This design was run with modified .lib files in place of the original ASAP7 PDK's. Gate delays, capacitances and power were changed (see the excerpt below), so these are not the results of the original ASAP7. The PDK's .lef, .gds and wire RC files are unchanged.

$ cat src/rtl/bpred_pkg.sv
// Shared types and constants for the branch-predictor controller:
// 2-bit saturating counter type and encodings, FSM state enum,
// and the queued update record.
package bpred_pkg;

    // Index width of the update record; the controller's IDX_W defaults to this.
    localparam int BPRED_IDX_W = 4;

    typedef logic [1:0] ctr_t;

    localparam ctr_t SNT = 2'b00;  // strongly not-taken
    localparam ctr_t WNT = 2'b01;  // weakly not-taken
    localparam ctr_t WT  = 2'b10;  // weakly taken
    localparam ctr_t ST  = 2'b11;  // strongly taken

    typedef enum logic {
        INIT = 1'b0,
        RUN  = 1'b1
    } state_e;

    typedef struct packed {
        logic [BPRED_IDX_W-1:0] idx;
        logic                   taken;
    } upd_rec_t;

    // Saturating train step: move toward the outcome, hold at the rails.
    function automatic ctr_t ctr_next(input ctr_t cur, input logic taken);
        ctr_t nxt;
        nxt = cur;
        if (taken && cur != ST) begin
            nxt = cur + 2'd1;
        end else if (!taken && cur != SNT) begin
            nxt = cur - 2'd1;
        end
        return nxt;
    endfunction

endpackage

$ cat src/rtl/bpred_ctrl_if.sv
// Lookup / prediction / update bundle of the branch-predictor controller.
// Handshakes: a transfer happens on a rising clk edge where valid && ready;
// ready never depends on the same channel's valid, and a valid request is
// held stable until it is accepted.
interface bpred_ctrl_if
    import bpred_pkg::*;
#(
    parameter int IDX_W  = BPRED_IDX_W,
    parameter int MCNT_W = 16
);
    logic              lookup_valid;
    logic              lookup_ready;
    logic [IDX_W-1:0]  lookup_idx;
    logic              pred_valid;
    logic [IDX_W-1:0]  pred_idx;
    logic              pred_taken;
    logic              upd_valid;
    logic              upd_ready;
    logic [IDX_W-1:0]  upd_idx;
    logic              upd_taken;
    logic              init_busy;
    logic [MCNT_W-1:0] mispredict_count;

    modport master (
        output lookup_valid, lookup_idx, upd_valid, upd_idx, upd_taken,
        input  lookup_ready, pred_valid, pred_idx, pred_taken, upd_ready,
               init_busy, mispredict_count
    );

    modport slave (
        input  lookup_valid, lookup_idx, upd_valid, upd_idx, upd_taken,
        output lookup_ready, pred_valid, pred_idx, pred_taken, upd_ready,
               init_busy, mispredict_count
    );
endinterface

$ cat src/rtl/bpred_upd_fifo.sv
// Two-entry FIFO of update records. Both slots and their valid flags are
// exposed so the owner can search queued indices.
module bpred_upd_fifo
    import bpred_pkg::*;
#(
    parameter type rec_t = upd_rec_t
) (
    input  logic       clk,
    input  logic       reset,
    input  logic       push_i,
    input  logic       pop_i,
    input  rec_t       wr_data_i,
    output rec_t       rd_data_o,
    output rec_t       slot0_o,
    output rec_t       slot1_o,
    output logic [1:0] slot_vld_o,
    output logic       full_o,
    output logic       empty_o
);
    rec_t       mem_q [2];
    logic       wr_ptr_q;
    logic       rd_ptr_q;
    logic [1:0] cnt_q;
    logic       do_push;
    logic       do_pop;

    assign full_o  = (cnt_q == 2'd2);
    assign empty_o = (cnt_q == 2'd0);
    assign do_push = push_i && !full_o;
    assign do_pop  = pop_i && !empty_o;

    assign rd_data_o     = mem_q[rd_ptr_q];
    assign slot0_o       = mem_q[0];
    assign slot1_o       = mem_q[1];
    assign slot_vld_o[0] = full_o || (cnt_q == 2'd1 && rd_ptr_q == 1'b0);
    assign slot_vld_o[1] = full_o || (cnt_q == 2'd1 && rd_ptr_q == 1'b1);

    // Pointer and occupancy bookkeeping; push+pop together leaves occupancy unchanged.
    always_ff @(posedge clk) begin
        if (reset) begin
            wr_ptr_q <= 1'b0;
            rd_ptr_q <= 1'b0;
            cnt_q    <= 2'd0;
        end else begin
            if (do_push) wr_ptr_q <= ~wr_ptr_q;
            if (do_pop)  rd_ptr_q <= ~rd_ptr_q;
            case ({do_push, do_pop})
                2'b10:   cnt_q <= cnt_q + 2'd1;
                2'b01:   cnt_q <= cnt_q - 2'd1;
                default: cnt_q <= cnt_q;
            endcase
        end
    end

    // Record storage; contents are qualified by the occupancy count.
    always_ff @(posedge clk) begin
        if (do_push) mem_q[wr_ptr_q] <= wr_data_i;
    end
endmodule

$ cat src/rtl/bpred_ctrl.sv
// Branch-predictor controller: table of 2-bit counters, cleared by an INIT
// sweep, then served to lookups and trained from a 2-deep update FIFO with
// one table access per cycle. Optional macro BPRED_FWD_EN stalls lookups
// whose index is still queued for training until the queue drains.
module bpred_ctrl
    import bpred_pkg::*;
#(
    parameter int ENTRIES = 16,
    parameter int IDX_W   = BPRED_IDX_W,
    parameter int MCNT_W  = 16
) (
    input logic         clk,
    input logic         reset,
    bpred_ctrl_if.slave bus
);
`ifdef BPRED_FWD_EN
    localparam bit FwdEn = 1'b1;
`else
    localparam bit FwdEn = 1'b0;
`endif

    state_e            state_q;
    logic [IDX_W-1:0]  ptr_q;
    logic              init_busy_q;
    ctr_t              tbl_q [ENTRIES];
    logic              pred_valid_q;
    logic [IDX_W-1:0]  pred_idx_q;
    logic              pred_taken_q;
    logic [MCNT_W-1:0] mcnt_q;

    upd_rec_t   push_rec;
    upd_rec_t   head;
    upd_rec_t   slot0;
    upd_rec_t   slot1;
    logic [1:0] slot_vld;
    logic       full;
    logic       empty;
    logic       run;
    logic       push;
    logic       pop;
    logic       fwd_match;
    logic       lookup_fire;
    ctr_t       head_ctr;
    ctr_t       head_nxt;

    assign run       = (state_q == RUN);
    assign fwd_match = (slot_vld[0] && slot0.idx == bus.lookup_idx) ||
                       (slot_vld[1] && slot1.idx == bus.lookup_idx);

    // A full queue forces a drain; otherwise lookups have priority.
    assign bus.lookup_ready = run && !full && !(FwdEn && fwd_match);
    assign bus.upd_ready    = run && !full;
    assign lookup_fire      = bus.lookup_valid && bus.lookup_ready;
    assign push             = bus.upd_valid && bus.upd_ready;
    assign pop              = run && !empty && !lookup_fire;

    assign push_rec = '{idx: bus.upd_idx, taken: bus.upd_taken};
    assign head_ctr = tbl_q[head.idx];
    assign head_nxt = ctr_next(head_ctr, head.taken);

    assign bus.pred_valid       = pred_valid_q;
    assign bus.pred_idx         = pred_idx_q;
    assign bus.pred_taken       = pred_taken_q;
    assign bus.init_busy        = init_busy_q;
    assign bus.mispredict_count = mcnt_q;

    bpred_upd_fifo #(.rec_t(upd_rec_t)) u_fifo (
        .clk        (clk),
        .reset      (reset),
        .push_i     (push),
        .pop_i      (pop),
        .wr_data_i  (push_rec),
        .rd_data_o  (head),
        .slot0_o    (slot0),
        .slot1_o    (slot1),
        .slot_vld_o (slot_vld),
        .full_o     (full),
        .empty_o    (empty)
    );

    // INIT/RUN sequencing: sweep every entry once, then serve traffic.
    always_ff @(posedge clk) begin
        if (reset) begin
            state_q     <= INIT;
            ptr_q       <= '0;
            init_busy_q <= 1'b1;
        end else begin
            case (state_q)
                INIT: begin
                    ptr_q <= ptr_q + 1'b1;
                    if (ptr_q == IDX_W'(ENTRIES - 1)) begin
                        state_q     <= RUN;
                        init_busy_q <= 1'b0;
                    end
                end
                default: begin
                    state_q <= RUN;
                end
            endcase
        end
    end

    // Single table write port: sweep clear during INIT, training on drain in RUN.
    always_ff @(posedge clk) begin
        if (!reset) begin
            if (state_q == INIT) begin
                tbl_q[ptr_q] <= SNT;
            end else if (pop) begin
                tbl_q[head.idx] <= head_nxt;
            end
        end
    end

    // Registered prediction response and saturating mispredict counter.
    always_ff @(posedge clk) begin
        if (reset) begin
            pred_valid_q <= 1'b0;
            pred_idx_q   <= '0;
            pred_taken_q <= 1'b0;
            mcnt_q       <= '0;
        end else begin
            pred_valid_q <= lookup_fire;
            if (lookup_fire) begin
                pred_idx_q   <= bus.lookup_idx;
                pred_taken_q <= tbl_q[bus.lookup_idx][1];
            end
            if (pop && head.taken != head_ctr[1] && mcnt_q != '1) begin
                mcnt_q <= mcnt_q + 1'b1;
            end
        end
    end
endmodule

$ cat src/flat_wrapper.sv
// flat-port wrapper written by rule: the top's interface ports become plain ports
module bpred_ctrl_flat import bpred_pkg::*;
#(
    parameter int ENTRIES = 16,
    parameter int IDX_W   = BPRED_IDX_W,
    parameter int MCNT_W  = 16
)
  (clk, reset, bus_lookup_valid, bus_lookup_idx, bus_upd_valid, bus_upd_idx, bus_upd_taken, bus_lookup_ready, bus_pred_valid, bus_pred_idx, bus_pred_taken, bus_upd_ready, bus_init_busy, bus_mispredict_count);
  bpred_ctrl_if #(.IDX_W(IDX_W), .MCNT_W(MCNT_W)) bus_i ();
  input logic clk;
  input logic reset;
  input wire logic [$bits(bus_i.lookup_valid)-1:0] bus_lookup_valid;
  input wire logic [$bits(bus_i.lookup_idx)-1:0] bus_lookup_idx;
  input wire logic [$bits(bus_i.upd_valid)-1:0] bus_upd_valid;
  input wire logic [$bits(bus_i.upd_idx)-1:0] bus_upd_idx;
  input wire logic [$bits(bus_i.upd_taken)-1:0] bus_upd_taken;
  output wire logic [$bits(bus_i.lookup_ready)-1:0] bus_lookup_ready;
  output wire logic [$bits(bus_i.pred_valid)-1:0] bus_pred_valid;
  output wire logic [$bits(bus_i.pred_idx)-1:0] bus_pred_idx;
  output wire logic [$bits(bus_i.pred_taken)-1:0] bus_pred_taken;
  output wire logic [$bits(bus_i.upd_ready)-1:0] bus_upd_ready;
  output wire logic [$bits(bus_i.init_busy)-1:0] bus_init_busy;
  output wire logic [$bits(bus_i.mispredict_count)-1:0] bus_mispredict_count;
  assign bus_i.lookup_valid = bus_lookup_valid;
  assign bus_i.lookup_idx = bus_lookup_idx;
  assign bus_i.upd_valid = bus_upd_valid;
  assign bus_i.upd_idx = bus_upd_idx;
  assign bus_i.upd_taken = bus_upd_taken;
  assign bus_lookup_ready = bus_i.lookup_ready;
  assign bus_pred_valid = bus_i.pred_valid;
  assign bus_pred_idx = bus_i.pred_idx;
  assign bus_pred_taken = bus_i.pred_taken;
  assign bus_upd_ready = bus_i.upd_ready;
  assign bus_init_busy = bus_i.init_busy;
  assign bus_mispredict_count = bus_i.mispredict_count;
  bpred_ctrl #(.ENTRIES(ENTRIES), .IDX_W(IDX_W), .MCNT_W(MCNT_W)) u_core (.clk(clk), .reset(reset), .bus(bus_i));
endmodule
$ cat config.mk
export PLATFORM = asap7
export DESIGN_NAME = bpred_ctrl_flat
export DESIGN_NICKNAME = d
export VERILOG_FILES = /design/src/rtl/bpred_pkg.sv /design/src/rtl/bpred_ctrl_if.sv /design/src/rtl/bpred_upd_fifo.sv /design/src/rtl/bpred_ctrl.sv /design/src/flat_wrapper.sv
export SDC_FILE = /design/constraint.sdc
export NUM_CORES = 1
export LEC_CHECK = 0
export BC_NLDM_LIB_FILES = /design/modified/asap7sc7p5t_AO_RVT_FF_nldm_211120.lib /design/modified/asap7sc7p5t_INVBUF_RVT_FF_nldm_220122.lib /design/modified/asap7sc7p5t_OA_RVT_FF_nldm_211120.lib /design/modified/asap7sc7p5t_SIMPLE_RVT_FF_nldm_211120.lib /design/modified/asap7sc7p5t_SEQ_RVT_FF_nldm_220123.lib
export BUFFER_PORTS_ARGS = -buffer_cell BUFx2_ASAP7_75t_R
export CAP_MARGIN = 0
export CORE_MARGIN = 3
export CORE_UTILIZATION = 55
export CORNER = BC
export CTS_CLUSTER_DIAMETER = 10
export DETAILED_ROUTE_END_ITERATION = 7
export PLACE_DENSITY = 0.73
export SLEW_MARGIN = 20
export SYNTH_ARGS = -nofsm -noshare
export SYNTH_HDL_FRONTEND = slang
export SYNTH_SLANG_ARGS = --single-unit
$ cat constraint.sdc
# times in ps, capacitances in fF
create_clock -name clk -period 250 [get_ports clk]
set_clock_uncertainty 5 [all_clocks]
set_input_delay 50 -clock clk [delete_from_list [all_inputs] [get_ports clk]]
set_output_delay 50 -clock clk [all_outputs]
set_load 2 [all_outputs]
$ cat asap7_excerpts/config.mk
# Excerpt of asap7/config.mk
# A value set with ?= is a default, which the design's own settings replace.
export DONT_USE_CELLS          = *x1p*_ASAP7* *xp*_ASAP7*
export DONT_USE_CELLS          += SDF* ICG*
export IO_PLACER_H             ?= M4
export IO_PLACER_V             ?= M5
export PLACE_DENSITY ?= 0.60
export MIN_ROUTING_LAYER       ?= M2
export MIN_CLK_ROUTING_LAYER   ?= M4
export MAX_ROUTING_LAYER       ?= M7
$ cat asap7_excerpts/tech.lef
# Excerpt of asap7/lef/asap7_tech_1x_201209.lef
LAYER M1
  TYPE ROUTING ;
  DIRECTION VERTICAL ;
  PITCH 0.036 ;
  WIDTH 0.018 ;
END M1
LAYER M2
  TYPE ROUTING ;
  DIRECTION HORIZONTAL ;
  WIDTH 0.018 ;
  PITCH 0.045 0.036 ;
END M2
LAYER M3
  TYPE ROUTING ;
  DIRECTION VERTICAL ;
  PITCH 0.036 ;
  WIDTH 0.018 ;
END M3
LAYER M4
  TYPE ROUTING ;
  DIRECTION HORIZONTAL ;
  PITCH 0.048 ;
  WIDTH 0.024 ;
END M4
LAYER M5
  TYPE ROUTING ;
  DIRECTION VERTICAL ;
  PITCH 0.048 ;
  WIDTH 0.024 ;
END M5
LAYER M6
  TYPE ROUTING ;
  DIRECTION HORIZONTAL ;
  PITCH 0.064 ;
  WIDTH 0.032 ;
END M6
LAYER M7
  TYPE ROUTING ;
  DIRECTION VERTICAL ;
  PITCH 0.064 ;
  WIDTH 0.032 ;
  TYPE ROUTING ;
  DIRECTION VERTICAL ;
END M7
# Excerpt of asap7/lef/asap7sc7p5t_28_R_1x_220121a.lef
SITE asap7sc7p5t
  CLASS CORE ;
  SIZE 0.054 BY 0.270 ;
END asap7sc7p5t
$ cat asap7_excerpts/setRC.tcl
# Excerpt of asap7/setRC.tcl
# kohm/um and fF/um, for estimates until the routed wires are extracted.
set_layer_rc -layer M2 -resistance 4.62311E-02 -capacitance 1.84542E-01
set_layer_rc -layer M3 -resistance 3.63251E-02 -capacitance 1.53955E-01
set_layer_rc -layer M4 -resistance 2.03083E-02 -capacitance 1.89434E-01
set_layer_rc -layer M5 -resistance 1.93005E-02 -capacitance 1.71593E-01
set_layer_rc -layer M6 -resistance 1.18619E-02 -capacitance 1.76146E-01
set_layer_rc -layer M7 -resistance 1.25311E-02 -capacitance 1.47030E-01
set_wire_rc -signal -resistance 3.23151E-02 -capacitance 1.73323E-01
set_wire_rc -clock -resistance 5.13971E-02 -capacitance 1.44549E-01
$ cat asap7_excerpts/modified/cells.lib
/* modified .lib: these are not the original PDK's values */
/* Excerpt of the modified library that the flow read. It holds, for a selection of cell families,
   the type with the most total area after synthesis of the first run. It also covers part of the
   worst setup path after synthesis of the first run. Some of that path's arcs have their delay
   table, with only the index points near the path's slews and loads. Of an arc's conditions, only
   those that set its delay on the path are kept. The other tables are samples, cut to their first
   index points. Units and nominal conditions, the same in each file, are given once. Other cells,
   attributes and tables are omitted. */
/* /design/modified/asap7sc7p5t_AO_RVT_FF_nldm_211120.lib (modified) */
library (asap7sc7p5t_AO_RVT_FF_nldm_211120) {
  delay_model : table_lookup;
  capacitive_load_unit (1,ff);
  leakage_power_unit : "1pW";
  time_unit : "1ps";
  voltage_unit : "1V";
  nom_voltage : 0.77;
  lu_table_template (delay_template_7x7_x1) {
    variable_1 : input_net_transition;
    variable_2 : total_output_net_capacitance;
  }
  power_lut_template (power_template_7x7_x1) {
    variable_1 : input_transition_time;
    variable_2 : total_output_net_capacitance;
  }
  cell (AO21x1_ASAP7_75t_R) {
    area : 0.08748;
    leakage_power () {
      value : 58.2307;
    }
    pin (Y) {
      direction : output;
      function : "(A1 * A2) + (B)";
      internal_power () {
        related_pin : "B";
        when : "(!A1 * !A2)";
        rise_power (power_template_7x7_x1) {
          index_1 ("5, 10");
          index_2 ("0.72, 1.44");
          values ( \
            "0.137019, 0.143465", \
            "0.13044, 0.135744" \
          );
        }
      }
    }
    pin (A1) {
      direction : input;
      capacitance : 0.73781;
      rise_capacitance : 0.73781;
      fall_capacitance : 0.7278;
    }
    pin (A2) {
      direction : input;
      capacitance : 0.754666;
      rise_capacitance : 0.754666;
      fall_capacitance : 0.754461;
    }
    pin (B) {
      direction : input;
      capacitance : 0.755011;
      rise_capacitance : 0.745913;
      fall_capacitance : 0.755011;
    }
  }
  cell (AOI221x1_ASAP7_75t_R) {
    area : 0.20412;
    pin (Y) {
      direction : output;
      function : "(!A1 * !B1 * !C) + (!A1 * !B2 * !C) + (!A2 * !B1 * !C) + (!A2 * !B2 * !C)";
      timing () {
        related_pin : "A2";
        timing_sense : negative_unate;
        timing_type : combinational;
        when : "(A1 * !B1 * !B2 * !C)";
        cell_fall (delay_template_7x7_x1) {
          index_1 ("10, 20, 40");
          index_2 ("1.44, 2.88");
          values ( \
            "12.4146, 16.9926", \
            "13.8955, 18.456", \
            "16.5063, 21.4192" \
          );
        }
      }
    }
    pin (A1) {
      direction : input;
      capacitance : 1.16104;
      rise_capacitance : 1.14074;
      fall_capacitance : 1.16104;
    }
    pin (A2) {
      direction : input;
      capacitance : 1.10635;
      rise_capacitance : 1.09448;
      fall_capacitance : 1.10635;
    }
    pin (B1) {
      direction : input;
      capacitance : 1.16389;
      rise_capacitance : 1.14534;
      fall_capacitance : 1.16389;
    }
    pin (B2) {
      direction : input;
      capacitance : 1.11527;
      rise_capacitance : 1.10426;
      fall_capacitance : 1.11527;
    }
    pin (C) {
      direction : input;
      capacitance : 1.13448;
      rise_capacitance : 1.13448;
      fall_capacitance : 1.13308;
    }
  }
}
/* /design/modified/asap7sc7p5t_INVBUF_RVT_FF_nldm_220122.lib (modified) */
library (asap7sc7p5t_INVBUF_RVT_FF_nldm_211120) {
  lu_table_template (delay_template_7x7_x1) {
    variable_1 : input_net_transition;
    variable_2 : total_output_net_capacitance;
  }
  cell (BUFx2_ASAP7_75t_R) {
    area : 0.0729;
    leakage_power () {
      value : 55.6663;
    }
    pin (Y) {
      direction : output;
      function : "A";
    }
    pin (A) {
      direction : input;
      capacitance : 0.502027;
      rise_capacitance : 0.502027;
      fall_capacitance : 0.501734;
    }
  }
  cell (BUFx6f_ASAP7_75t_R) {
    area : 0.1458;
    pin (Y) {
      direction : output;
      function : "A";
      timing () {
        related_pin : "A";
        timing_sense : positive_unate;
        timing_type : combinational;
        cell_rise (delay_template_7x7_x1) {
          index_1 ("10, 20");
          index_2 ("5.76, 11.52, 23.04");
          values ( \
            "12.423, 14.9273, 19.5653", \
            "14.6201, 17.1352, 21.8013" \
          );
        }
      }
    }
    pin (A) {
      direction : input;
      capacitance : 1.15985;
      rise_capacitance : 1.15985;
      fall_capacitance : 1.15677;
    }
  }
  cell (INVx1_ASAP7_75t_R) {
    area : 0.04374;
    leakage_power () {
      value : 22.8313;
    }
    pin (Y) {
      direction : output;
      function : "!A";
      timing () {
        related_pin : "A";
        timing_sense : negative_unate;
        timing_type : combinational;
        cell_rise (delay_template_7x7_x1) {
          index_1 ("5, 10, 20");
          index_2 ("0.72, 1.44");
          values ( \
            "4.53029, 6.25288", \
            "5.8195, 7.71972", \
            "7.64398, 10.168" \
          );
        }
      }
    }
    pin (A) {
      direction : input;
      capacitance : 0.663205;
      rise_capacitance : 0.663168;
      fall_capacitance : 0.663205;
    }
  }
}
/* /design/modified/asap7sc7p5t_OA_RVT_FF_nldm_211120.lib (modified) */
library (asap7sc7p5t_OA_RVT_FF_nldm_211120) {
  lu_table_template (delay_template_7x7_x1) {
    variable_1 : input_net_transition;
    variable_2 : total_output_net_capacitance;
  }
  cell (OA211x2_ASAP7_75t_R) {
    area : 0.11664;
    leakage_power () {
      value : 58.2311;
    }
    pin (Y) {
      direction : output;
      function : "(A1 * B * C) + (A2 * B * C)";
      timing () {
        related_pin : "A1";
        timing_sense : positive_unate;
        timing_type : combinational;
        cell_rise (delay_template_7x7_x1) {
          index_1 ("5, 10, 20");
          index_2 ("1.44, 2.88");
          values ( \
            "11.809, 13.5685", \
            "12.675, 14.3762", \
            "14.3424, 16.0848" \
          );
        }
      }
    }
    pin (A1) {
      direction : input;
      capacitance : 0.557401;
      rise_capacitance : 0.552738;
      fall_capacitance : 0.557401;
    }
    pin (A2) {
      direction : input;
      capacitance : 0.587532;
      rise_capacitance : 0.587169;
      fall_capacitance : 0.587532;
    }
    pin (B) {
      direction : input;
      capacitance : 0.450128;
      rise_capacitance : 0.450128;
      fall_capacitance : 0.4432;
    }
    pin (C) {
      direction : input;
      capacitance : 0.460679;
      rise_capacitance : 0.460679;
      fall_capacitance : 0.452316;
    }
  }
}
/* /design/modified/asap7sc7p5t_SIMPLE_RVT_FF_nldm_211120.lib (modified) */
library (asap7sc7p5t_SIMPLE_RVT_FF_nldm_250407) {
  lu_table_template (delay_template_7x7) {
    variable_1 : input_net_transition;
    variable_2 : total_output_net_capacitance;
  }
  power_lut_template (power_template_7x7) {
    variable_1 : input_transition_time;
    variable_2 : total_output_net_capacitance;
  }
  cell (AND3x1_ASAP7_75t_R) {
    area : 0.08748;
    cell_leakage_power : 41.2687;
    leakage_power () {
      value : 41.2687;
    }
    pin (Y) {
      direction : output;
      function : "(A * B * C)";
    }
    pin (A) {
      direction : input;
      capacitance : 0.764387;
      rise_capacitance : 0.763334;
      fall_capacitance : 0.764387;
    }
    pin (B) {
      direction : input;
      capacitance : 0.716563;
      rise_capacitance : 0.716563;
      fall_capacitance : 0.703493;
    }
    pin (C) {
      direction : input;
      capacitance : 0.755138;
      rise_capacitance : 0.755138;
      fall_capacitance : 0.741169;
    }
  }
  cell (AND4x2_ASAP7_75t_R) {
    area : 0.11664;
    pin (Y) {
      direction : output;
      function : "(A * B * C * D)";
      timing () {
        related_pin : "B";
        timing_sense : positive_unate;
        timing_type : combinational;
        cell_rise (delay_template_7x7) {
          index_1 ("40, 80");
          index_2 ("2.88, 5.76, 11.52");
          values ( \
            "35.1173, 40.4947, 49.5146", \
            "40.7826, 46.2263, 55.3756" \
          );
        }
      }
    }
    pin (A) {
      direction : input;
      capacitance : 0.768512;
      rise_capacitance : 0.767249;
      fall_capacitance : 0.768512;
    }
    pin (B) {
      direction : input;
      capacitance : 0.717961;
      rise_capacitance : 0.717961;
      fall_capacitance : 0.705178;
    }
    pin (C) {
      direction : input;
      capacitance : 0.715299;
      rise_capacitance : 0.715299;
      fall_capacitance : 0.702102;
    }
    pin (D) {
      direction : input;
      capacitance : 0.736045;
      rise_capacitance : 0.736045;
      fall_capacitance : 0.721739;
    }
  }
  cell (NAND2x1_ASAP7_75t_R) {
    area : 0.08748;
    cell_leakage_power : 30.6696;
    leakage_power () {
      value : 30.6696;
    }
    pin (Y) {
      direction : output;
      function : "(!A) + (!B)";
      timing () {
        related_pin : "A";
        timing_sense : negative_unate;
        timing_type : combinational;
        cell_rise (delay_template_7x7) {
          index_1 ("5, 10, 20");
          index_2 ("0.72, 1.44, 2.88");
          values ( \
            "6.04885, 7.61062, 10.6465", \
            "7.3273, 8.8984, 11.9549", \
            "9.58955, 11.4589, 14.6359" \
          );
        }
      }
    }
    pin (A) {
      direction : input;
      capacitance : 1.25162;
      rise_capacitance : 1.25162;
      fall_capacitance : 1.21256;
    }
    pin (B) {
      direction : input;
      capacitance : 1.25344;
      rise_capacitance : 1.25157;
      fall_capacitance : 1.25344;
    }
  }
  cell (NOR2x1_ASAP7_75t_R) {
    area : 0.08748;
    cell_leakage_power : 24.3126;
    leakage_power () {
      value : 24.3126;
    }
    pin (Y) {
      direction : output;
      function : "(!A * !B)";
      timing () {
        related_pin : "A";
        timing_sense : negative_unate;
        timing_type : combinational;
        cell_rise (delay_template_7x7) {
          index_1 ("5, 10, 20");
          index_2 ("0.72, 1.44");
          values ( \
            "6.24663, 7.9858", \
            "7.36866, 9.16334", \
            "8.8142, 10.9539" \
          );
        }
      }
      internal_power () {
        related_pin : "B";
        rise_power (power_template_7x7) {
          index_1 ("5, 10");
          index_2 ("0.72, 1.44, 2.88");
          values ( \
            "0.54781, 0.56047, 0.570652", \
            "0.533735, 0.544234, 0.55807" \
          );
        }
      }
    }
    pin (A) {
      direction : input;
      capacitance : 0.969602;
      rise_capacitance : 0.936948;
      fall_capacitance : 0.969602;
    }
    pin (B) {
      direction : input;
      capacitance : 0.982729;
      rise_capacitance : 0.982729;
      fall_capacitance : 0.980985;
    }
  }
  cell (OR3x1_ASAP7_75t_R) {
    area : 0.08748;
    cell_leakage_power : 41.4998;
    leakage_power () {
      value : 41.4998;
    }
    pin (Y) {
      direction : output;
      function : "(A) + (B) + (C)";
      timing () {
        related_pin : "A";
        timing_sense : positive_unate;
        timing_type : combinational;
        cell_rise (delay_template_7x7) {
          index_1 ("5, 10, 20");
          index_2 ("0.72, 1.44, 2.88");
          values ( \
            "6.29088, 7.60164, 10.0585", \
            "7.17709, 8.4895, 10.951", \
            "8.38757, 9.71888, 12.2141" \
          );
        }
      }
    }
    pin (A) {
      direction : input;
      capacitance : 0.666769;
      rise_capacitance : 0.666769;
      fall_capacitance : 0.665516;
    }
    pin (B) {
      direction : input;
      capacitance : 0.625451;
      rise_capacitance : 0.613489;
      fall_capacitance : 0.625451;
    }
    pin (C) {
      direction : input;
      capacitance : 0.659193;
      rise_capacitance : 0.645826;
      fall_capacitance : 0.659193;
    }
  }
  cell (XNOR2x1_ASAP7_75t_R) {
    area : 0.17496;
    pin (Y) {
      direction : output;
      function : "(A * B) + (!A * !B)";
      timing () {
        related_pin : "B";
        timing_sense : positive_unate;
        timing_type : combinational;
        when : "A";
        cell_rise (delay_template_7x7) {
          index_1 ("20, 40, 80");
          index_2 ("0.72, 1.44, 2.88");
          values ( \
            "13.7453, 14.9254, 16.9326", \
            "15.811, 17.0136, 19.0629", \
            "18.7933, 20.03, 22.1473" \
          );
        }
      }
    }
    pin (A) {
      direction : input;
      capacitance : 1.71484;
      rise_capacitance : 1.66931;
      fall_capacitance : 1.71484;
    }
    pin (B) {
      direction : input;
      capacitance : 1.73322;
      rise_capacitance : 1.71865;
      fall_capacitance : 1.73322;
    }
  }
  cell (XNOR2x2_ASAP7_75t_R) {
    area : 0.16038;
    cell_leakage_power : 100.337;
    leakage_power () {
      value : 100.337;
    }
    pin (Y) {
      direction : output;
      function : "(A * B) + (!A * !B)";
    }
    pin (A) {
      direction : input;
      capacitance : 1.10388;
      rise_capacitance : 1.09735;
      fall_capacitance : 1.10388;
    }
    pin (B) {
      direction : input;
      capacitance : 1.03463;
      rise_capacitance : 1.03463;
      fall_capacitance : 0.936581;
    }
  }
}
/* /design/modified/asap7sc7p5t_SEQ_RVT_FF_nldm_220123.lib (modified) */
library (asap7sc7p5t_SEQ_RVT_FF_nldm_220123) {
  lu_table_template (delay_template_7x7) {
    variable_1 : input_net_transition;
    variable_2 : total_output_net_capacitance;
  }
  power_lut_template (passive_power_template_7x1) {
    variable_1 : input_transition_time;
  }
  cell (DFFHQNx1_ASAP7_75t_R) {
    area : 0.2916;
    leakage_power () {
      value : 102.475;
    }
    pin (QN) {
      direction : output;
      function : "IQN";
      timing () {
        related_pin : "CLK";
        timing_sense : non_unate;
        timing_type : rising_edge;
        cell_rise (delay_template_7x7) {
          index_1 ("5, 10");
          index_2 ("0.72, 1.44, 2.88");
          values ( \
            "35.1051, 38.5696, 44.2342", \
            "36.7409, 40.1641, 45.8351" \
          );
        }
      }
    }
    pin (CLK) {
      direction : input;
      capacitance : 0.50635;
      rise_capacitance : 0.501926;
      fall_capacitance : 0.50635;
      internal_power () {
        when : "(!D * !QN)";
        fall_power (passive_power_template_7x1) {
          index_1 ("5, 10");
          values ( \
            "0.781034, 0.774729" \
          );
        }
      }
    }
    pin (D) {
      direction : input;
      capacitance : 0.602709;
      rise_capacitance : 0.602709;
      fall_capacitance : 0.600678;
    }
    ff (IQN,IQNN) {
      clocked_on : "CLK";
      next_state : "!D";
    }
  }
}
The following results are with the modified .lib, not the original.
Yosys cells after proc, flatten, opt, wreduce, memory -nomap -nowiden --
Memories as Yosys holds them, arrays and structs flattened. A register that Yosys moved wholly into a read port is not among the register bits. Index checks and enable logic that the tools add are counted. Widths: inputs -> output; s select.
Operators by class: bitwise logic cells 3, $add $sub $neg 6, equal/unequal tests 7, muxes and demuxes 19, reductions and logical operators 20
Operators by type and width (number):
- $add 16x1->16 const B | 1
- $ne 16x16->1 const B | 1
- $mux 1 | 14
- $logic_and 1x1->1 | 11
- $mux 2 | 3
- $add 2x1->2 const B | 2
- $add 4x1->4 const B | 1
- $eq 2x2->1 const B | 2
- $eq 4x4->1 const B | 1
- $logic_not 1->1 | 4
- $mux 4 | 1
- $pmux 2 s2 | 1
- $reduce_bool 2->1 | 2
- $sub 2x1->2 const B | 2
- $not 1->1 | 3
- $eq 2x1->1 const B | 1
- $logic_not 2->1 | 1
- $ne 2x2->1 const B | 1
- $reduce_and 2->1 | 1
- $reduce_or 2->1 | 1
- $ne 1x1->1 | 1
Word-level totals: word-level logic and storage cells 66, register bits after elaboration 31, memories kept 2, output and inout port bits 25, input port bits 13, bits in writable memories 42
Memory list:
- u_core.tbl_q | words 16, width 2, read ports 2, clocked after memory_dff 1, write ports 1, RTL line bpred_ctrl.sv:25 | ctr_t tbl_q [ENTRIES];
- u_core.u_fifo.mem_q | words 2, width 5, read ports 1, clocked after memory_dff 1, write ports 1, RTL line bpred_upd_fifo.sv:20 | rec_t mem_q [2];

Logic depth before layout (Yosys ltp) --
Gate-level depths: netlist of the first run.
depth in word-level cells 12, gate-level depth with buffers 12, mapped depth without buffers 8

Cells and area by module --
A second synthesis of the first run with hierarchy kept.
Unflattened totals: cells, all modules 500, area total of the unflattened synthesis 61.163 sq um
Modules (own cells, without submodules):
- bpred_ctrl | cells each 409, instances 1, seq. area each 17.496 sq um, area each 50.388 sq um
- bpred_upd_fifo | cells each 91, instances 1, seq. area each 4.374 sq um, area each 10.775 sq um

Least setup slack after synthesis of the first run --
Ideal clock, no wire load.
kind register -> register, start point reg (tool-made name), end point reg u_core.mcnt_q[1], in the netlist u_core.bus.mispredict_count[1], buffers on the path 1, arrival 215.2 ps, library setup time 15.5 ps, data required time 229.5 ps, path slack 14.3 ps, clock period less this slack 235.7 ps, stages on the path, launching flop included 10, cells stage by stage DFFHQNx1 > BUFx6f > AND2x2 > AO21x2 > AND2x4 > AOI221x1 > AOI22x1 > AND4x2 > XNOR2x1 > AND2x4
RTL lines:
- end signal: assignment | RTL line bpred_ctrl.sv:128 | mcnt_q <= mcnt_q + 1'b1;
- end: declaration | RTL line bpred_ctrl.sv:29 | logic [MCNT_W-1:0] mcnt_q;

The excerpt's cells in the synthesized netlist of the first run --
Instances and area:
- DFFHQNx1 | number 75, total area 21.870 sq um
- AO21x1 | number 64, total area 5.599 sq um
- NOR2x1 | number 47, total area 4.112 sq um
- OA211x2 | number 33, total area 3.849 sq um
- NAND2x1 | number 29, total area 2.537 sq um
- INVx1 | number 42, total area 1.837 sq um
- AND3x1 | number 17, total area 1.487 sq um
- OR3x1 | number 14, total area 1.225 sq um
- BUFx2 | number 16, total area 1.166 sq um
- AOI221x1 | number 4, total area 0.816 sq um
- BUFx6f | number 5, total area 0.729 sq um
- XNOR2x2 | number 4, total area 0.642 sq um
- XNOR2x1 | number 1, total area 0.175 sq um
- AND4x2 | number 1, total area 0.117 sq um
- types not in the excerpt (25) | number 108, total area 12.437 sq um
- all cells | number 460, total area 58.597 sq um

Cell delays on the worst setup path before layout of the first run --
Ideal clock, no wire load.
Launch: kind register -> register, clock arrival at the launching flip-flop 0.0 ps
Arc by arc:
- DFFHQNx1 | arc CLK->QN, edge in and out rise->rise, input slew 0.0 ps, fanout 1, load 1.16 fF, arc delay 35.6 ps, arrival at the output 35.6 ps
- BUFx6f | arc A->Y, edge in and out rise->rise, input slew 16.1 ps, fanout 5, load 7.58 fF, arc delay 14.6 ps, arrival at the output 50.2 ps
- AND2x2 | arc B->Y, edge in and out rise->rise, input slew 9.6 ps, fanout 2, load 2.23 fF, arc delay 17.3 ps, arrival at the output 67.4 ps
- AO21x2 | arc B->Y, edge in and out rise->rise, input slew 10.9 ps, fanout 6, load 7.28 fF, arc delay 16.7 ps, arrival at the output 84.1 ps
- AND2x4 | arc B->Y, edge in and out rise->rise, input slew 19.5 ps, fanout 4, load 4.42 fF, arc delay 19.3 ps, arrival at the output 103.4 ps
- AOI221x1 | arc A2->Y, edge in and out rise->fall, input slew 10.8 ps, fanout 3, load 2.58 fF, arc delay 16.2 ps, arrival at the output 119.6 ps
- AOI22x1 | arc A1->Y, edge in and out fall->rise, input slew 26.3 ps, fanout 8, load 8.40 fF, arc delay 26.8 ps, arrival at the output 146.4 ps
- AND4x2 | arc B->Y, edge in and out rise->rise, input slew 43.4 ps, fanout 4, load 4.75 fF, arc delay 39.1 ps, arrival at the output 185.5 ps
- XNOR2x1 | arc B->Y, edge in and out rise->rise, input slew 22.7 ps, fanout 1, load 1.27 fF, arc delay 14.9 ps, arrival at the output 200.4 ps
- AND2x4 | arc B->Y, edge in and out rise->rise, input slew 14.6 ps, fanout 1, load 0.60 fF, arc delay 14.7 ps, arrival at the output 215.2 ps
End of the path: arrival 215.2 ps, data required time 229.5 ps, path slack 14.3 ps

The following results are with the modified .lib, not the original.
==> impl_metrics.ini, run 1 <==
[die]
design.die.area_sq_um = 266
io-pin-count = 38
die-height_microns = 16.3
rows = 37
floorplan.die.width_microns = 16.3
start_util_pct = 57.2
floorplan.core_area_sq_um = 102

[yosys]
synth_xor_area_share_pct = 1.39
avgSynthCellArea_sq_um = 0.127
netlist.area_leader.share_pct = 37.3
yosys_warnings = 1
yosys-top-cells-area = DFFHQNx1 (37%), AO21x1 (9.6%), NOR2x1 (7.0%), OA211x2 (6.6%), NAND2x1 (4.3%)
synthArstFlopShare_pct = 0
synth_seq_cells = 75
synth_cell_type_count = 39
ys.flop_type = DFFHQNx1
syn_area_sq_um = 58.6
synth_nets = 473
largest_area_contributor_in_the_netlist = DFFHQNx1
synth_cells = 460
post_synth_and_or_nand_nor_area_fraction_pct = 25.2
yosysSeqAreaShare_pct = 37.3
synth_adder_area_share_pct = 0
synth-compound-area-share_pct = 29.2
synth_comb_area_leader = compound AO/OA/AOI/OAI gates

[place]
globalplace.congestion = 0.569
port_buffers = 37
place_ws_ps = 2.55
detailedPlacementHpwl_microns = 912

[pwr]
irDropWorstVdd_mv = 5.73
pwr_cell_area_mw_per_mm2 = 16200
total_leakage_power_uw = 0.0258

[routing]
detail_route.iter0.violations = 158
drt-wirelength-per-cell_microns = 1.99
drtPass1Iterations = 3
drt-vias-per-instance = 7.04
route.detailed.drc = 0
dr_total_vias = 4090
wirelength_m2_microns = 484
totalWireLength_mm = 1.16
ant_nets = 0
route.m3.wl_microns = 539
detailroute.wirelength.m4_microns = 114

[global_route]
gr-total-overflow = 0
grt_first_pass_wirelength_mm = 1.90
grt_start_max_net_pins = 18
grtUsageTotal_pct = 5.42
first_global_vias = 3816

[worst_setup_path]
cp.required_ps = 276
worst_path_dominant_cell_family = compound AO/OA/AOI/OAI gates
worst_setup_path_endpoint = u_core.bus.mispredict_count[1]
timing_worst_setup_path_type = flip-flop to flip-flop
critical_path.reg2reg.endpoint = u_core.bus.mispredict_count[1]
r2r_slack_ps = 9
crit_cells = 9
worstSetupEndpointType = flip-flop
critical_path_buf_inv_count = 2
critical-path-slowest-cell = DFFHQNx1
reg2reg_depth = 9
worstSetupStartpointType = flip-flop
cp_max_fo = 17
critical_path.max_stage_delay_ps = 41
crit_path_cell_trace = BUFx6f > BUFx3 > OAI21x1 > AO21x1 > AOI221x1 > AOI22x1 > AND4x2 > XNOR2x1 > AND2x4
timing.critical_path.arrival_ps = 267

[cts]
clk_latency_ps = 40
tritoncts = built
clkSlewWorstSetupHoldPaths_ps = 23
cts_max_path_buffers = 2
cts.root.buffer_cell = BUFx2
clock-sinks = 75
total_clock_buffers_created_by_cts = 9
htreeDepth = 3
cts_hold_buf = 0

[sta]
setup_repair_after_global_routing_missed_its_margin = false
period_needed_ps = 241
fmax_mhz = 4150
tightestPinTransition_ps = 72.0
max-slew-margin-rel_pct = 77.5
fin_tns_setup_ps = 0
maxSlewViolCount = 0
finalCritPeriodShare_pct = 96.3
final_hold_viol_count = 0
worst_slack_ps = 9.13
report.final.setup_viol = 0

[hold_path]
hold_class = primary input to flip-flop
hold_path_depth = 2

[run_status]
outcome = completed

[job]
cap_viol_max_count = 0

[final_layout]
area_overhead_of_the_layout_relative_to_synthesis_pct = 9.70
mostFrequentLayoutCells = DFFHQNx1 (75), AO21x1 (63), NOR2x1 (47), BUFx2 (46), INVx1 (42)
final_net_count = 515
num_antenna_cells = 0
drive_gt1_share_pct = 34.7
mostFrequentLayoutCell = DFFHQNx1
## power breakdown
group	switching [uW]	total, uW	leakage [uW]	internal (uW)
registers	35.3	572	0.00762	536
clock network	157	266	0.000587	109
logic	103	203	0.0176	101
total	295	1040	0.0258	746
## Yosys cell counts (2+ instances only)
cell type and number:
AND3x1 17, NOR2x2 2, AOI221x1 4, OAI21x1 5, OR4x1 4, AND3x4 2
OA211x2 33, NAND2x1 29, NOR2x1 47, AND4x1 4, OR2x2 11, AOI22x1 3
AO211x2 2, AND2x4 6, BUFx2 16, INVx1 42, AO221x1 3, OA21x2 24
AO21x1 64, AOI211x1 4, AOI21x1 12, DFFHQNx1 75, BUFx6f 5, OR3x1 14
XNOR2x2 4, AND2x2 15
## worst min path at each step
stage	start	endpoint	slack, ps
final	bus_upd_idx[3]	u_core.u_fifo.mem_q[0][4]	12
after global routing	bus_upd_taken	u_core.u_fifo.mem_q[0][0]	9
after CTS	bus_upd_taken	u_core.u_fifo.mem_q[0][0]	11
after detailed placement	u_core.tbl_q[13][0]	u_core.tbl_q[13][0]	35
after global placement	u_core.tbl_q[9][0]	u_core.tbl_q[9][0]	36
after floorplan	u_core.tbl_q[11][0]	u_core.tbl_q[11][0]	34
## cell families after synthesis
kind of cell    after synthesis
simple gates                157
compound gates              157
xor+xnor                      5
buf+inv                      66
flops                        75
## metal layers
layer / global-route usage, % / share of wire, % / vias to the layer above
M7: 0 / 0 / -
M1: - / - / 1674
M6: 0 / 0 / 0
M2: 12.3 / 42 / 2194
M3: 10.4 / 47 / 192
M4: 2.63 / 9.8 / 30
M5: 1.02 / 1.6 / 0
## final cells by class
cell class	instances	area, sq um
sequential	75	21.9
tap	74	2.16
fill	573	38.2
timing repair buffer	54	4.24
clock inverter	3	0.233
multi-input combinational	319	32.7
clock buffer	13	1.12
inverter	43	1.91
## sequential cells by signal (all words and copies together), names as in the netlist, named ones only
register / cells
u_core.tbl_q: 32
u_core.bus.mispredict_count: 16
u_core.u_fifo.mem_q: 10
u_core.bus.pred_idx: 4
u_core.ptr_q: 4
u_core.u_fifo.cnt_q: 2
u_core.bus.init_busy: 1
u_core.bus.pred_taken: 1
u_core.bus.pred_valid: 1
u_core.run: 1
u_core.u_fifo.rd_ptr_q: 1
u_core.u_fifo.wr_ptr_q: 1
## stage by stage
stage | std cells | util, % | instance area, sq um | hold WS (ps) | power, uW
final | 581 | 62.7 | 64.3 | 12.3 | 1040
after global routing | 581 | 62.7 | 64.3 | 8.68 | 1070
after CTS | 581 | 62.7 | 64.3 | 11.4 | 1040
after detailed placement | 565 | 61.4 | 62.9 | 35.3 | 793
after global placement | 565 | 61.4 | 62.9 | 35.6 | 792
after floorplan | 460 | - | 58.6 | 33.7 | 763
## what timing repair did
item,CTS,global route
setup buffers,0,0
setup endpoints to repair,0,6
resized for setup,0,2
## worst register-to-register path: cells and delay by family, from the launching register on
family                 cells  stage delay [ps]
flip-flops                 1               41
AO/OA/AOI/OAI              4               82
AND/OR/NAND/NOR            2               54
buffers and inverters      2               36
XOR/XNOR                   1               16
Note: power is estimated with default switching activity, not from simulation.
==> inputs of run 2 (changes only) <==
- BUFFER_PORTS_ARGS: -buffer_cell BUFx2_ASAP7_75t_R -> default
- DONT_BUFFER_PORTS: default -> 1
- PLACE_DENSITY: 0.73 -> 0.7
The following results are with the modified .lib, not the original.
==> impl_metrics.ini, run 2 (synthesis results as in run 1) <==
[run_status]
outcome = completed

[sta]
fin_tns_setup_ps = 0
period_needed_ps = 240
report.final.setup_viol = 0
finalHoldWorstSlack_ps = 3.36
maxSlewViolCount = 0
setup_repair_after_global_routing_missed_its_margin = false
max-slew-margin-rel_pct = 76.7
finalCritPeriodShare_pct = 95.9
final_hold_viol_count = 0
tightestPinTransition_ps = 74.5
fmax_mhz = 4170

[routing]
totalWireLength_mm = 1.16
dr_total_vias = 4035
drtPass1Iterations = 4
detail_route.iter0.violations = 137
drt-wirelength-per-cell_microns = 2.11
ant_nets = 0
drt-vias-per-instance = 7.32
route.detailed.drc = 0

[final_layout]
number_of_filler_instances_in_the_final_layout = 557
largest_register_ffs = 32
registers.top_by_ff_count = u_core.tbl_q
final_design_area_no_fill_sq_um = 62.1
drive_gt1_share_pct = 30.4
instances_no_fill = 551
area_overhead_of_the_layout_relative_to_synthesis_pct = 5.95
mostFrequentLayoutCell = DFFHQNx1
final_net_count = 486
mostFrequentLayoutCells = DFFHQNx1 (75), AO21x1 (64), NOR2x1 (47), INVx1 (42), OA211x2 (33)
num_antenna_cells = 0

[worst_setup_path]
cp_max_fo = 7
r2r_slack_ps = 10
reg2reg_depth = 9
timing.critical_path.arrival_ps = 267
critPathMostFrequentCell = AND2x4
critical_path.max_stage_delay_ps = 41
critical-path-slowest-cell = DFFHQNx1
cp.required_ps = 277
worstSetupStartpointType = flip-flop
critical_path.reg2reg.endpoint = u_core.bus.mispredict_count[1]
timing_worst_setup_path_type = flip-flop to flip-flop
worstSetupEndpointType = flip-flop
crit_path_cell_trace = BUFx6f > AND2x4 > AO21x1 > AND2x4 > AOI221x1 > AO221x2 > AND4x2 > XNOR2x1 > AND2x4

[global_route]
grt_first_pass_wirelength_mm = 1.83
gr-total-overflow = 0
grtUsageTotal_pct = 5.29
first_global_vias = 3669
grt_start_max_net_pins = 31

[place]
inst_count_dp = 529
detailedPlacementHpwl_microns = 881
post_dp_cell_area_sq_um = 60.4
port_buffers = 0
globalplace.congestion = 0.582

[pwr]
power.total_uw = 1020
pwr_cell_area_mw_per_mm2 = 16400
irDropWorstVdd_mv = 5.96
total_leakage_power_uw = 0.0245

[job]
cap_viol_max_count = 0

[die]
start_util_pct = 57.2
floorplan.core_area_sq_um = 102
floorplan.die.width_microns = 16.3
die-height_microns = 16.3
design.die.area_sq_um = 266
rows = 37
io-pin-count = 38

[cts]
total_clock_buffers_created_by_cts = 9
clk_latency_ps = 39
clock-sinks = 75
htreeDepth = 3
cts_max_path_buffers = 2
tritoncts = built
clkSlewWorstSetupHoldPaths_ps = 22
cts.root.buffer_cell = BUFx2

[hold_path]
hold_class = primary input to flip-flop
worstHoldEndpoint = u_core.bus.pred_valid
min-delay-start = bus_lookup_valid
hold_path_depth = 1
## run 2: cell types whose count changed in the layout (fill, tap and decap cells not counted)
| cell | delta |
|---|---|
| AO21x2 | -1 |
| INVx4 | -1 |
| BUFx2 | -30 |
| AO21x1 | +1 |
| BUFx6f | +2 |
| BUFx4f | -4 |
| BUFx4 | +3 |
| INVx2 | +2 |
| BUFx3 | -1 |
| INVx3 | -1 |
## run 2: worst max path at each step
stage          startpoint                              end  slack, ps  depth (start not counted)
2_1_floorplan   flip-flop   u_core.bus.mispredict_count[1]         14                          9
4_1_cts         flip-flop  u_core.bus.mispredict_count[10]          7                         10
3_3_place_gp    flip-flop  u_core.bus.mispredict_count[10]          6                         10
5_1_grt         flip-flop   u_core.bus.mispredict_count[1]          4                          9
6_report        flip-flop   u_core.bus.mispredict_count[1]         10                          9
3_5_place_dp    flip-flop  u_core.bus.mispredict_count[10]          3                         10
## run 2: critical path, delay by kind of cell (launching register included)
| kind | cells | cell delay (ps) |
|---|---|---|
| AO/OA/AOI/OAI | 3 | 65 |
| flip-flops | 1 | 41 |
| AND/OR/NAND/NOR | 4 | 88 |
| buffers and inverters | 1 | 16 |
| XOR/XNOR | 1 | 15 |
## run 2: timing repair
item	in CTS	in global routing
gates resized for setup	0	1
endpoints found under the hold margin	1	11
endpoints found under the setup margin	0	1
setup buffers	0	0
hold buffers	1	6
## run 2: cell type report
cell class / count / area, sq um / share of cell area [%]
multi-input cells: 319 / 32.7 / 52.7
well taps: 74 / 2.16 / 3.48
repair buffers: 25 / 2.26 / 3.64
flip-flops and latches: 75 / 21.9 / 35.2
clock buffers: 12 / 0.962 / 1.55
clock inverters: 3 / 0.190 / 0.305
inverters: 43 / 1.91 / 3.08
## run 2: stage by stage
| step | setup WS, ps | utilization, % |
|---|---|---|
| 6_report | 10.2 | 60.6 |
| 5_1_grt | 3.90 | 60.6 |
| 4_1_cts | 7.40 | 60.1 |
| 3_5_place_dp | 2.78 | 58.9 |
| 3_3_place_gp | 6.37 | 58.9 |
| 2_1_floorplan | 14.3 | - |
## run 2: routing by layer
metal / track usage (%) / routed length [microns] / vias to the layer above
M1: - / - / 1615
M2: 11.7 / 468 / 2209
M3: 9.89 / 539 / 174
M4: 2.74 / 123 / 35
M5: 1.48 / 31 / 2
M6: 0 / 0 / 0
M7: 0 / 0 / -
## run 2: report_power, final
part / switching (uW) / internal [uW]
registers: 32.2 / 537
logic: 99.4 / 104
clock network: 150 / 94.9
==> inputs of run 3 (changes only) <==
- REMOVE_ABC_BUFFERS: default -> 1
The following results are with the modified .lib, not the original.
==> impl_metrics.ini, run 3 (synthesis results as in run 1) <==
[sta]
setup_repair_after_global_routing_missed_its_margin = false
worst_slack_ps = 9.13
period_needed_ps = 241
fmax_mhz = 4150
max-slew-margin-rel_pct = 75.8
tightestPinTransition_ps = 77.4
finalCritPeriodShare_pct = 96.3
maxSlewViolCount = 0
report.final.setup_viol = 0
final_hold_viol_count = 0
finalHoldWorstSlack_ps = 4.57

[final_layout]
drive_gt1_share_pct = 30.6
num_antenna_cells = 0
instances_no_fill = 551
area_overhead_of_the_layout_relative_to_synthesis_pct = 5.90
registers.top_by_ff_count = u_core.tbl_q
largest_register_ffs = 32
final_net_count = 485
area.sequential_sq_um = 21.9
multi_input_area_sq_um = 32.7
final_design_area_no_fill_sq_um = 62.1
mostFrequentLayoutCells = DFFHQNx1 (75), AO21x1 (63), NOR2x1 (47), INVx1 (42), OA211x2 (33)
mostFrequentLayoutCell = DFFHQNx1
post-route-util_pct = 60.5
number_of_filler_instances_in_the_final_layout = 537

[routing]
drt-vias-per-instance = 7.16
dr_total_vias = 3947
totalWireLength_mm = 1.13
ant_nets = 0
route.detailed.drc = 0
detail_route.iter0.violations = 121
drtPass1Iterations = 2
drt-wirelength-per-cell_microns = 2.05

[pwr]
irDropWorstVdd_mv = 4.98
total_leakage_power_uw = 0.0244
pwr_cell_area_mw_per_mm2 = 16500

[cts]
clkSlewWorstSetupHoldPaths_ps = 23
htreeDepth = 3
clock-sinks = 75
total_clock_buffers_created_by_cts = 9
cts_max_path_buffers = 2
cts.root.buffer_cell = BUFx2
clk_latency_ps = 39
tritoncts = built
cts_post_setup_buffers_inserted = 0

[worst_setup_path]
timing.critical_path.arrival_ps = 267
worstSetupEndpointType = flip-flop
cp.required_ps = 276
timing_worst_setup_path_type = flip-flop to flip-flop
worstSetupStartpointType = flip-flop
cp_max_fo = 13

[global_route]
gr-total-overflow = 0
grt_start_max_net_pins = 18
grt_use_m3_pct = 10.0
grt-busiest-layer = M2
grtUsagem4_pct = 1.59
grt_first_pass_wirelength_mm = 1.77
grtUsageTotal_pct = 5.15
first_global_vias = 3648
grtUsagem2_pct = 11.3

[die]
rows = 37
die-height_microns = 16.3
floorplan.die.width_microns = 16.3
io-pin-count = 38
start_util_pct = 57.2
design.die.area_sq_um = 266
floorplan.core_area_sq_um = 102

[place]
post_dp_cell_area_sq_um = 60.1
inst_count_dp = 526
globalplace.congestion = 0.570
port_buffers = 0
place_ws_ps = 2.54
detailedPlacementHpwl_microns = 876

[run_status]
outcome = completed

[job]
cap_viol_max_count = 0

[hold_path]
hold_class = primary input to flip-flop
==> run 3: final timing paths <==
check	start	end	slack [ps]	cells after the start
max	flip-flop	u_core.bus.mispredict_count[10]	9	11
min	bus_lookup_idx[2]	u_core.bus.pred_idx[2]	5	1
max reg2reg	flip-flop	u_core.bus.mispredict_count[10]	9	11
min reg2reg	u_core.tbl_q[1][0]	u_core.tbl_q[1][0]	36	2
==> run 3: what timing repair did <==
| action | 4_1_cts | 5_1_grt |
|---|---|---|
| resized for setup | 0 | 2 |
| hold buffers | 2 | 7 |
| setup endpoints to repair | 0 | 2 |
| endpoints found under the hold margin | 1 | 12 |
==> run 3: layout make-up <==
type | instances | share of cell area (%)
Clock buffer | 12 | 1.62
Clock inverter | 4 | 0.446
Inverter | 43 | 3.08
Multi-Input combinational cell | 319 | 52.8
Sequential cell | 75 | 35.2
Tap cell | 74 | 3.48
Timing Repair Buffer | 24 | 3.36
==> run 3: power by group <==
group / internal [uW] / switching, uW / leakage, uW
Clock: 97.5 / 157 / 0.000543
Sequential: 536 / 33.6 / 0.00762
Combinational: 101 / 96.0 / 0.0162
Total: 735 / 287 / 0.0244
==> run 3: critical path: stages, from the launching register on <==
cell and delay, ps:
DFFHQNx1 44, BUFx6f 17, BUFx3 17, OAI21x1 20
AO21x1 15, AOI221x1 13, BUFx3 15, AOI22x1 17
BUFx3 18, AND3x4 21, AO21x1 11, AND3x1 17
==> run 3: stage by stage <==
| step | power (uW) | TNS, ps |
|---|---|---|
| floorplan | 751 | -1816 |
| global placement | 779 | 0 |
| detailed placement | 781 | 0 |
| CTS | 1020 | 0 |
| global route | 1050 | 0 |
| finish | 1020 | 0 |
==> run 3: metal layers <==
layer,part of all wire (%),wire length (microns)
M5,4.3,48
M3,47,535
M6,0,0
M2,41,464
M7,0,0
M4,7.2,81
